## config.mk

```make
export PLATFORM = ihp-sg13g2
export DESIGN_NAME = cond_exec_ctrl
export DESIGN_NICKNAME = d
export VERILOG_FILES = /design/src/rtl/cond_exec_ctrl.sv
export SDC_FILE = /design/constraint.sdc
export NUM_CORES = 1
export LEC_CHECK = 0
export BUFFER_PORTS_ARGS = -buffer_cell sg13g2_buf_2
export CORE_AREA = 20 20 83 86
export CTS_BUF_LIST = sg13g2_buf_8
export DETAILED_ROUTE_END_ITERATION = 7
export DIE_AREA = 0 0 103 106
export HOLD_SLACK_MARGIN = 0.02
export SLEW_MARGIN = 5
export SYNTH_ARGS = -nofsm -noshare
export SYNTH_HDL_FRONTEND = slang
export SYNTH_SLANG_ARGS = --single-unit
```

## constraint.sdc

```tcl
create_clock -name clk -period 2.1 [get_ports clk]
set_clock_uncertainty 0.2 [all_clocks]
set_input_delay 0.21 -clock clk [delete_from_list [all_inputs] [get_ports clk]]
set_output_delay 0.21 -clock clk [all_outputs]
set_load 0.005 [all_outputs]
```

## src/rtl/cond_exec_ctrl.sv

```systemverilog
// Conditional-execution issue gate for the ID stage: owns NZCV, tracks in-flight flag writers,
// stalls/issues/kills conditional instructions and sequences the post-branch flush.
// Optional macro COND_FLAG_BYPASS_EN evaluates the condition on the writeback value in the same cycle.
module cond_exec_ctrl #(
  parameter int PEND_MAX  = 3,
  parameter int FLUSH_LEN = 1
) (
  input  logic       clk,
  input  logic       rst,
  input  logic       id_valid,
  input  logic [3:0] id_cond,
  input  logic       id_s,
  input  logic       id_is_branch,
  input  logic       freeze,
  input  logic       exe_flag_wr,
  input  logic [3:0] exe_status,
  output logic [3:0] status,
  output logic       id_stall,
  output logic       id_exec,
  output logic       id_kill,
  output logic       flush,
  output logic [2:0] pend_cnt,
  output logic [1:0] ctrl_state
);

  typedef enum logic [1:0] {
    RUN   = 2'd0,
    STALL = 2'd1,
    FLUSH = 2'd2
  } state_t;

  localparam logic [2:0] PEND_LIMIT = 3'(PEND_MAX);
  localparam logic [1:0] FLUSH_LAST = 2'(FLUSH_LEN - 1);

  state_t     state, next_state;
  logic [1:0] flush_cnt, next_flush_cnt;
  logic       bypass_hit;
  logic [3:0] eval_flags;
  logic       needs_flags, hazard, full, cond_ok;
  logic       pend_inc;

  function automatic logic cond_true(input logic [3:0] cond, input logic [3:0] f);
    logic n, z, c, v;
    {n, z, c, v} = f;
    case (cond)
      4'd0:    cond_true = z;
      4'd1:    cond_true = ~z;
      4'd2:    cond_true = c;
      4'd3:    cond_true = ~c;
      4'd4:    cond_true = n;
      4'd5:    cond_true = ~n;
      4'd6:    cond_true = v;
      4'd7:    cond_true = ~v;
      4'd8:    cond_true = c & ~z;
      4'd9:    cond_true = ~c | z;
      4'd10:   cond_true = (n == v);
      4'd11:   cond_true = (n != v);
      4'd12:   cond_true = ~z & (n == v);
      4'd13:   cond_true = z | (n != v);
      4'd14:   cond_true = 1'b1;
      default: cond_true = 1'b0;
    endcase
  endfunction

`ifdef COND_FLAG_BYPASS_EN
  // The last outstanding writer is landing now, so its value is already the one to test.
  assign bypass_hit = exe_flag_wr & (pend_cnt == 3'd1);
  assign eval_flags = bypass_hit ? exe_status : status;
`else
  assign bypass_hit = 1'b0;
  assign eval_flags = status;
`endif

  assign needs_flags = (id_cond[3:1] != 3'b111);
  assign hazard      = id_valid & needs_flags & (pend_cnt != 3'd0) & ~bypass_hit;
  assign full        = id_valid & id_s & ~id_is_branch & (pend_cnt == PEND_LIMIT);
  assign cond_ok     = cond_true(id_cond, eval_flags);
  assign flush       = (state == FLUSH);
  assign ctrl_state  = state;
  assign pend_inc    = id_exec & id_s & ~id_is_branch;

  always_comb begin
    next_state     = state;
    next_flush_cnt = flush_cnt;
    id_stall       = 1'b0;
    id_exec        = 1'b0;
    id_kill        = 1'b0;
    case (state)
      FLUSH: begin
        if (flush_cnt == 2'd0) next_state = RUN;
        else                   next_flush_cnt = flush_cnt - 2'd1;
      end
      default: begin
        if (!freeze) begin
          if (hazard | full) begin
            id_stall   = 1'b1;
            next_state = STALL;
          end else if (id_valid) begin
            next_state = RUN;
            if (cond_ok) begin
              id_exec = 1'b1;
              if (id_is_branch) begin
                next_state     = FLUSH;
                next_flush_cnt = FLUSH_LAST;
              end
            end else begin
              id_kill = 1'b1;
            end
          end else begin
            next_state = RUN;
          end
        end
      end
    endcase
    if (rst) begin
      id_stall = 1'b0;
      id_exec  = 1'b0;
      id_kill  = 1'b0;
    end
  end

  always_ff @(posedge clk) begin
    if (rst) begin
      state     <= RUN;
      flush_cnt <= 2'd0;
    end else begin
      state     <= next_state;
      flush_cnt <= next_flush_cnt;
    end
  end

  // A writeback with nothing pending is a protocol error: the count saturates at zero.
  always_ff @(posedge clk) begin
    if (rst) begin
      status   <= 4'd0;
      pend_cnt <= 3'd0;
    end else begin
      if (exe_flag_wr) status <= exe_status;
      case ({pend_inc, exe_flag_wr})
        2'b10:   pend_cnt <= pend_cnt + 3'd1;
        2'b01:   if (pend_cnt != 3'd0) pend_cnt <= pend_cnt - 3'd1;
        default: pend_cnt <= pend_cnt;
      endcase
    end
  end

endmodule

```

; ---- After elaboration in Yosys (flattened, before gate mapping)
; Index checks and enable logic that the tools add are counted.
[op_classes]
n_addsub = 3
eq_ne = 26
muxes = 33
bitwise = 17
reduce_logical = 10
[op_table]
columns = cell, count
row1 = 4-bit equality test (second input constant), 7
row2 = 2-bit two-way mux, 14
row3 = 4-bit by 3-bit equality test with 1-bit output (second input constant), 4
row4 = 1-bit two-way mux, 16
row5 = 1-bit one-hot mux with 15 select lines, 1
row6 = 1-bit bitwise AND, 9
row7 = 4-bit by 2-bit equality test with 1-bit output (second input constant), 2
row8 = 2-bit nonzero test, 4
row9 = 2-bit != test (second input constant), 3
row10 = 3-bit one-hot mux with 2 select lines, 1
row11 = 6-bit AND reduction, 1
row12 = 1-bit NOT, 5
row13 = 2-bit equality test (second input constant), 2
row14 = 4-bit by 1-bit equality test with 1-bit output (second input constant), 1
row15 = 4-bit logical NOT, 1
row16 = 2-bit by 1-bit != test with 1-bit output (second input constant), 2
row17 = 2-bit AND reduction, 2
row18 = 3-bit by 1-bit adder with 3-bit output (second input constant), 1
row19 = 3-bit by 2-bit equality test with 1-bit output (second input constant), 1
row20 = 3-bit two-way mux, 1
row21 = 3-bit != test (second input constant), 1
row22 = 1-bit bitwise OR, 3
row23 = 3-bit nonzero test, 1
row24 = 3-bit by 1-bit subtractor with 3-bit output (second input constant), 1
row25 = 5 further kinds, 5
[totals]
ff_bits = 11
inputBits = 15
out_inout_bits = 13
word_cells = 93

; ---- Longest topological paths before layout
; Gate-level depths: netlist of run 1.
[logic_depth]
depth_word = 14
depth_mapped = 8
ltp_nobuf = 7

; ---- Least setup slack after synthesis of run 1
; OpenSTA, ideal clock, no wires.
[synth_timing]
kind = register to register
startpoint = reg status[0]
endpoint = reg pend_cnt[0]
setup_time_ps = 121
arrival_time_ps = 1247
t_required_ps = 1779
path_slack_ps = 532
stages_incl_launch_ff = 9
path_buffers = 1
period_less_slack_ps = 1568
path_cell_list = dfrbpq_1 -> xor2_1 -> mux2_1 -> or4_1 -> and4_1 -> buf_4 -> or4_1 -> and4_1 -> or3_1
[synth_between]
elab_chain_len = 14
word_cells_on_any_way = 20
cone_classes = eq/ne: 5 / mux: 8 / bitwise: 5 / reduce/logical: 2
[synth_lines]
columns = item, line
row1 = start: declaration, 17  ; output logic [3:0] status,
row2 = start signal: assignment, 138  ; if (exe_flag_wr) status <= exe_status;
row3 = 1-bit != test or 1-bit equality test (tied branches), --
row4 = 1-bit bitwise OR or 1-bit bitwise AND (tied branches), "59, 58"
row5 = 1-bit one-hot mux with 15 select lines (*), 45  ; case (cond)
row6 = 1-bit two-way mux (*), 100  ; if (cond_ok) begin
row7 = 1-bit two-way mux (*), 98  ; end else if (id_valid) begin
row8 = 1-bit two-way mux (*), 95  ; if (hazard | full) begin
row9 = 1-bit two-way mux (*), 94  ; if (!freeze) begin
row10 = 1-bit two-way mux (*), 88  ; case (state)
row11 = 1-bit two-way mux (*), 115  ; if (rst) begin
row12 = 1-bit bitwise AND (*) (2 in series), 80  ; assign pend_inc = id_exec & id_s & ~id_is_branch;
row13 = 2-bit by 1-bit equality test with 1-bit output or 2-bit equality test (tied branches), 139  ; case ({pend_inc, exe_flag_wr})
row14 = 2-bit != test (no line) or 2-bit nonzero test (tied branches), --
row15 = 2-bit AND reduction (no line), --
row16 = end signal: assignment, 140  ; 2'b10: pend_cnt <= pend_cnt + 3'd1;
row17 = end signal: assignment, 141  ; 2'b01: if (pend_cnt != 3'd0) pend_cnt <= pend_cnt - 3'd1;
row18 = end signal: assignment, 142  ; default: pend_cnt <= pend_cnt;
row19 = end: declaration, 22  ; output logic [2:0] pend_cnt,
; Every way passes the cells marked *; elsewhere a longest branch is shown, timed or not.
; A chain may end at the register's enable or synchronous reset.

; ---- Final worst setup path of run 1
; Ends and elaborated chain as after synthesis.

==> impl_metrics.ini, run 1 <==
[floorplan]
initial_core_util_pct = 38.6
core_um2 = 3770
fp.dieH_um = 106
rows = 16
die_x_um = 103
die-area_um2 = 10900
tap_cells = 0
ios = 28

[logic_synthesis]
ys_top_cells_by_area = dfrbpq_1 (37%), nor2_1 (5.5%), nand2_1 (5.0%), nand2b_1 (5.0%), o21ai_1 (4.4%)
ys_types = 27
ys_ff_latch = 11
yosys.area.top_type = dfrbpq_1
yosysTopAreaCellShare_pct = 37.0
yosysWarnings = 1
syn_area_um2 = 1460
yosysSeqAreaShare_pct = 37.0
syn_inst = 103
syn_avg_cell_area_um2 = 14.1

[sta]
whs_ns = 0.0483
finalCritPeriodShare_pct = 80.1
setup_viol = 0
hold_violations = 0
slew_headroom_pct = 91.3
clock.fmax_ghz = 0.594
setup_tns_ns = 0
drv_fanout = 0
drv_slew = 0
rsz0062_at_grt = no
min_period_ns = 1.68
worst_slew_pin_slew_ns = 0.219

[layout]
fillers = 236
design_area_um2 = 1810
num_antenna_cells = 0
nets = 159
regArea_um2 = 539
layout-drive-gt1-share_pct = 21.7
fin_util_pct = 48.1
multiInputGateArea_um2 = 820
area_growth_pct = 24.5

[detailed_routing]
drtAntennaViolNets = 0
dr.pass1.iters = 4
drt_iter0_markers = 76
viasPerCell = 5.50
wl_per_cell_um = 21.4
wl_um = 3060
drc = 0
routed-via-count = 787

[clock_tree]
clk_pin_slew_ns = 0.03
postCtsSetupRepairBufs = 0
cts_max_level = 1
postCtsResizedCells = 0
postCtsHoldBufs = 0
clockBufferDepth = 2
cts_tree = built
cts_root_buf = buf_8
clock-sinks = 11
insertion_delay_ns = 0.13
numCtsBuffers = 3

[power]
seq_power_share_pct = 57.2
p_switching_w = 0.0000879
p_comb_share_pct = 11.7
power_leakage_nw = 130
peakVddDrop_v = 0.00236
power_density_nw_per_um2 = 283
clkPwrFrac_pct = 31.1
intPower_w = 0.000425
p_sw_share_pct = 17.1

[critical_path]
crit_path_start_kind = register
end_kind = register
required_ns = 1.91
crit_type = reg -> reg
arrival_ns = 1.49
crit_fanout = 6

[status]
status = completed

[flow_run]
maxCapViolations = 0

[placement]
hpwlAfterDp_um = 2540
dpl-instance-area_um2 = 1740
portBuffers = 27
gp_congestion = 0.501

[grt]
grt_max_degree = 9
antenna_found_initial = 0
first_global_vias = 845
grt-ovfl-total = 0
track_usage_pct = 4.00
grt_pass1_wl_um = 4930

[hold_path]
worst_hold_path_type = in -> reg
-- layout make-up --
cell class | count | share of cell area (%)
Multi-Input combinational cell | 81 | 45.2
Sequential cell | 11 | 29.7
Timing Repair Buffer | 30 | 14.7
Tie cell | 11 | 4.40
Clock buffer | 3 | 3.90
Inverter | 6 | 1.80
Clock inverter | 1 | 0.300
-- logic make-up after synthesis --
| kind of cell | Yosys count | synth area share, % |
|---|---|---|
| compound gates | 18 | 12.2 |
| xor+xnor | 4 | 3.99 |
| buf+inv | 10 | 6.23 |
| flops | 11 | 37.0 |
| mux | 4 | 5.11 |
| other cells | 1 | 0.498 |
| simple gates | 55 | 35.0 |
-- routing by layer --
layer / wire length (um) / vias to the layer above / part of all wire [%] / global-route usage (%)
Metal1: - / 431 / - / -
Metal4: 49 / 0 / 1.6 / 0
Metal2: 1800 / 346 / 59 / 11.4
Metal5: 0 / - / 0 / 0
Metal3: 1210 / 10 / 40 / 5.46
-- cells in the final DEF (no fill, tap or decap) --
master     n
tiehi     11
buf_8      3
or4_1      2
and2_1     2
buf_2     27
nand3_1    5
nand2_1   10
or2_1      1
nor2_1    11
or3_1      1
o21ai_1    7
a21oi_1    6
mux2_1     3
nand3b_1   4
xor2_1     2
xnor2_1    2
mux2_2     1
dfrbpq_1  11
and4_1     2
inv_1      7
a21o_1     1
and3_1     2
a221oi_1   1
nand2b_1   8
a22oi_1    3
buf_1      3
nor4_1     1
nor2b_1    4
nor3_1     2
-- registers in the layout, indices dropped and copies added (netlist names) --
signal	flops
status	4
pend_cnt	3
ctrl_state	2
flush_cnt	2
-- worst max-delay path: stages (launching register included) --
cell      delay [ns]
dfrbpq_1        0.22
xor2_1          0.13
mux2_1          0.16
or4_1           0.16
and4_1          0.16
or4_1           0.28
and4_1          0.12
or3_1           0.14
-- path summary, 6_finish.rpt --
| path | endpoint | cells past startpoint | slack (ns) | from |
|---|---|---|---|---|
| worst max-delay path | pend_cnt[0] | 7 | 0.42 | status[0] |
| worst min-delay path | status[1] | 2 | 0.05 | rst |
| worst max register to register | pend_cnt[0] | 7 | 0.42 | status[0] |
| worst min register to register | flush_cnt[1] | 1 | 0.09 | flush_cnt[1] |
-- cells in the mapped netlist --
cell	count
nor2b_1	4
nor3_1	2
o21ai_1	7
a21oi_1	6
nand2_1	10
a221oi_1	1
nor2_1	11
nand3b_1	4
and3_1	2
inv_1	6
and4_1	2
buf_4	4
mux2_2	1
tiehi	1
mux2_1	3
a22oi_1	3
xnor2_1	2
a21o_1	1
or4_1	2
nand2b_1	8
dfrbpq_1	11
nor4_1	1
and2_1	2
or3_1	1
or2_1	1
xor2_1	2
nand3_1	5
-- power by group through the flow --
stage	Sequential [W]	Combinational, W	Clock [W]
floorplan	0.000295	0.0000389	0
global placement	0.000296	0.0000582	0
detailed placement	0.000296	0.0000596	0
CTS	0.000294	0.0000601	0.000161
global route	0.000294	0.0000681	0.000168
finish	0.000294	0.0000602	0.000159
-- stage by stage --
| step | power [W] | std cells | worst slack (ns) |
|---|---|---|---|
| floorplan | 0.000334 | 113 | 0.532 |
| global placement | 0.000354 | 139 | 0.439 |
| detailed placement | 0.000356 | 139 | 0.424 |
| CTS | 0.000515 | 143 | 0.415 |
| global route | 0.000531 | 143 | 0.327 |
| finish | 0.000513 | 143 | 0.418 |
Power figures use the tool's default switching activity.
==> run 2, diff against run 1 <==
clock period = 1.7 ns   (was 2.1 ns; I/O delays follow)
==> run 2 against run 1 <==
Clock power grew 25%. Final area grew 5.6%. First-iteration DRC count shrank 14%. Global-route usage grew 0.16 points. Sequential share of layout area shrank 1.4 points. Worst hold slack lost 0.026 ns. Register-to-register slack lost 0.34 ns. Count of clock-buffer cells in the layout is the same. Sequential cell count is the same. Fmax grew 3.9%. Critical path type unchanged.
==> impl_metrics.ini, run 2 (same netlist as run 1, synthesis figures left out) <==
[status]
status = completed

[layout]
largest_reg_flops = 4
layout-drive-gt1-share_pct = 23.2
nets = 167
final_cell_mix = buf_2 (27), nor2_1 (11), tiehi (11)
num_antenna_cells = 0
fillers = 232
largest-register = status
area_growth_pct = 31.5
final_common_cell = buf_2
reg_top3 = status x4, pend_cnt x3

[floorplan]
fp.dieH_um = 106
initial_core_util_pct = 38.6
die-area_um2 = 10900
rows = 16
ios = 28
die_x_um = 103
core_um2 = 3770
tap_cells = 0

[detailed_routing]
drt_iter0_markers = 65
routed-via-count = 816
wl_per_cell_um = 21.1
viasPerCell = 5.40
wl_um = 3190
dr.pass1.iters = 4
drtAntennaViolNets = 0
drc = 0

[critical_path]
crit_slowest_cell = or4_1
r2r_cells = 7
reg2reg_slack_ns = 0.08
reg2reg_from = status[3]
r2r-end = pend_cnt[0]
crit_fanout = 6
end_kind = register
required_ns = 1.51
crit_path_max_incr_delay_ns = 0.25
path_cells = xor2_1 > mux2_1 > or4_1 > and4_2 > or4_1 > and4_1 > or3_1
crit_path_frequent_cell = or4_1
crit_end = pend_cnt[0]
arrival_ns = 1.43
crit_type = reg -> reg
critPathLaunch = status[3]
crit_path_start_kind = register

[grt]
grt_max_degree = 9
grt-ovfl-total = 0
track_usage_pct = 4.16
antenna_found_initial = 0
grt_pass1_wl_um = 5050
first_global_vias = 838

[sta]
drv_slew = 0
drv_fanout = 0
min_period_ns = 1.62
rsz0062_at_grt = no
hold_violations = 0
finalCritPeriodShare_pct = 95.2
setup_tns_ns = 0
slew_headroom_pct = 89.8
worst_slew_pin_slew_ns = 0.256
clock.fmax_ghz = 0.618
whs_ns = 0.0222
setup_viol = 0

[placement]
portBuffers = 27
gp_congestion = 0.499
hpwlAfterDp_um = 2590

[hold_path]
worst_hold_path_type = in -> reg

[clock_tree]
clock-sinks = 11
cts_tree = built
clockBufferDepth = 2
numCtsBuffers = 3
insertion_delay_ns = 0.13
clk_pin_slew_ns = 0.03
cts_max_level = 1
cts_root_buf = buf_8

[power]
power_density_nw_per_um2 = 335
power_leakage_nw = 125
peakVddDrop_v = 0.00148

[flow_run]
maxCapViolations = 0
run 2: cell types whose count changed in the layout (fill, tap and decap cells not counted), sizes merged:
cell | before | now
dlygate4sd3 | 0 | 3
buf | 33 | 38
run 2: worst min-delay path by stage:
stage                              from      endpoint  slack [ns]  depth (start not counted)
after floorplan            flush_cnt[1]  flush_cnt[1]        0.07                          1
after global placement     flush_cnt[1]  flush_cnt[1]        0.08                          1
after detailed placement   flush_cnt[1]  flush_cnt[1]        0.09                          1
after CTS                 exe_status[2]     status[2]        0.02                          3
after global routing      exe_status[2]     status[2]        0.03                          3
final                     exe_status[2]     status[2]        0.02                          3
run 2: critical path: cells and delay by family, from the launching register on:
kind | cells | cell delay (ns)
DFF | 1 | 0.20
muxes | 1 | 0.15
and+or+nand+nor | 5 | 0.82
xor gates and xnor gates | 1 | 0.13
run 2: report_power, final:
group	internal [W]	switching, W
clock network	0.000132	0.0000662
registers	0.000359	0.00000434
logic	0.0000400	0.0000403
run 2: what timing repair did:
action                                  in CTS  in global routing
resized for setup                            0                  4
hold endpoints to repair                     3                  0
setup buffers                                0                  1
hold buffers                                 3                  0
endpoints found under the setup margin       0                  2
run 2: layer usage:
layer	GRT usage [%]	up-vias	wire, um
Metal1	-	447	-
Metal2	12.1	359	1920
Metal3	5.53	10	1250
Metal4	0	0	22
Metal5	0	-	0
run 2: metrics by stage:
step / instance area [um^2] / utilization, % / setup WS (ns) / instances / total power, W
2_1_floorplan: 1530 / - / 0.132 / 113 / 0.000413
3_3_place_gp: 1770 / 46.8 / 0.0510 / 143 / 0.000438
3_5_place_dp: 1770 / 46.8 / 0.0354 / 143 / 0.000440
4_1_cts: 1890 / 50.1 / 0.0230 / 150 / 0.000645
5_1_grt: 1920 / 50.8 / 0.0109 / 151 / 0.000665
6_report: 1920 / 50.8 / 0.0813 / 151 / 0.000642
run 2: area by class of cell:
class / instances / area, um^2 / share of cell area (%)
clock buffers: 3 / 70.8 / 3.69
clock inverters: 1 / 5.44 / 0.284
inverters: 6 / 32.7 / 1.70
multi-input cells: 81 / 833 / 43.5
flip-flops and latches: 11 / 543 / 28.3
tie cells: 11 / 79.8 / 4.17
repair buffers: 38 / 352 / 18.4
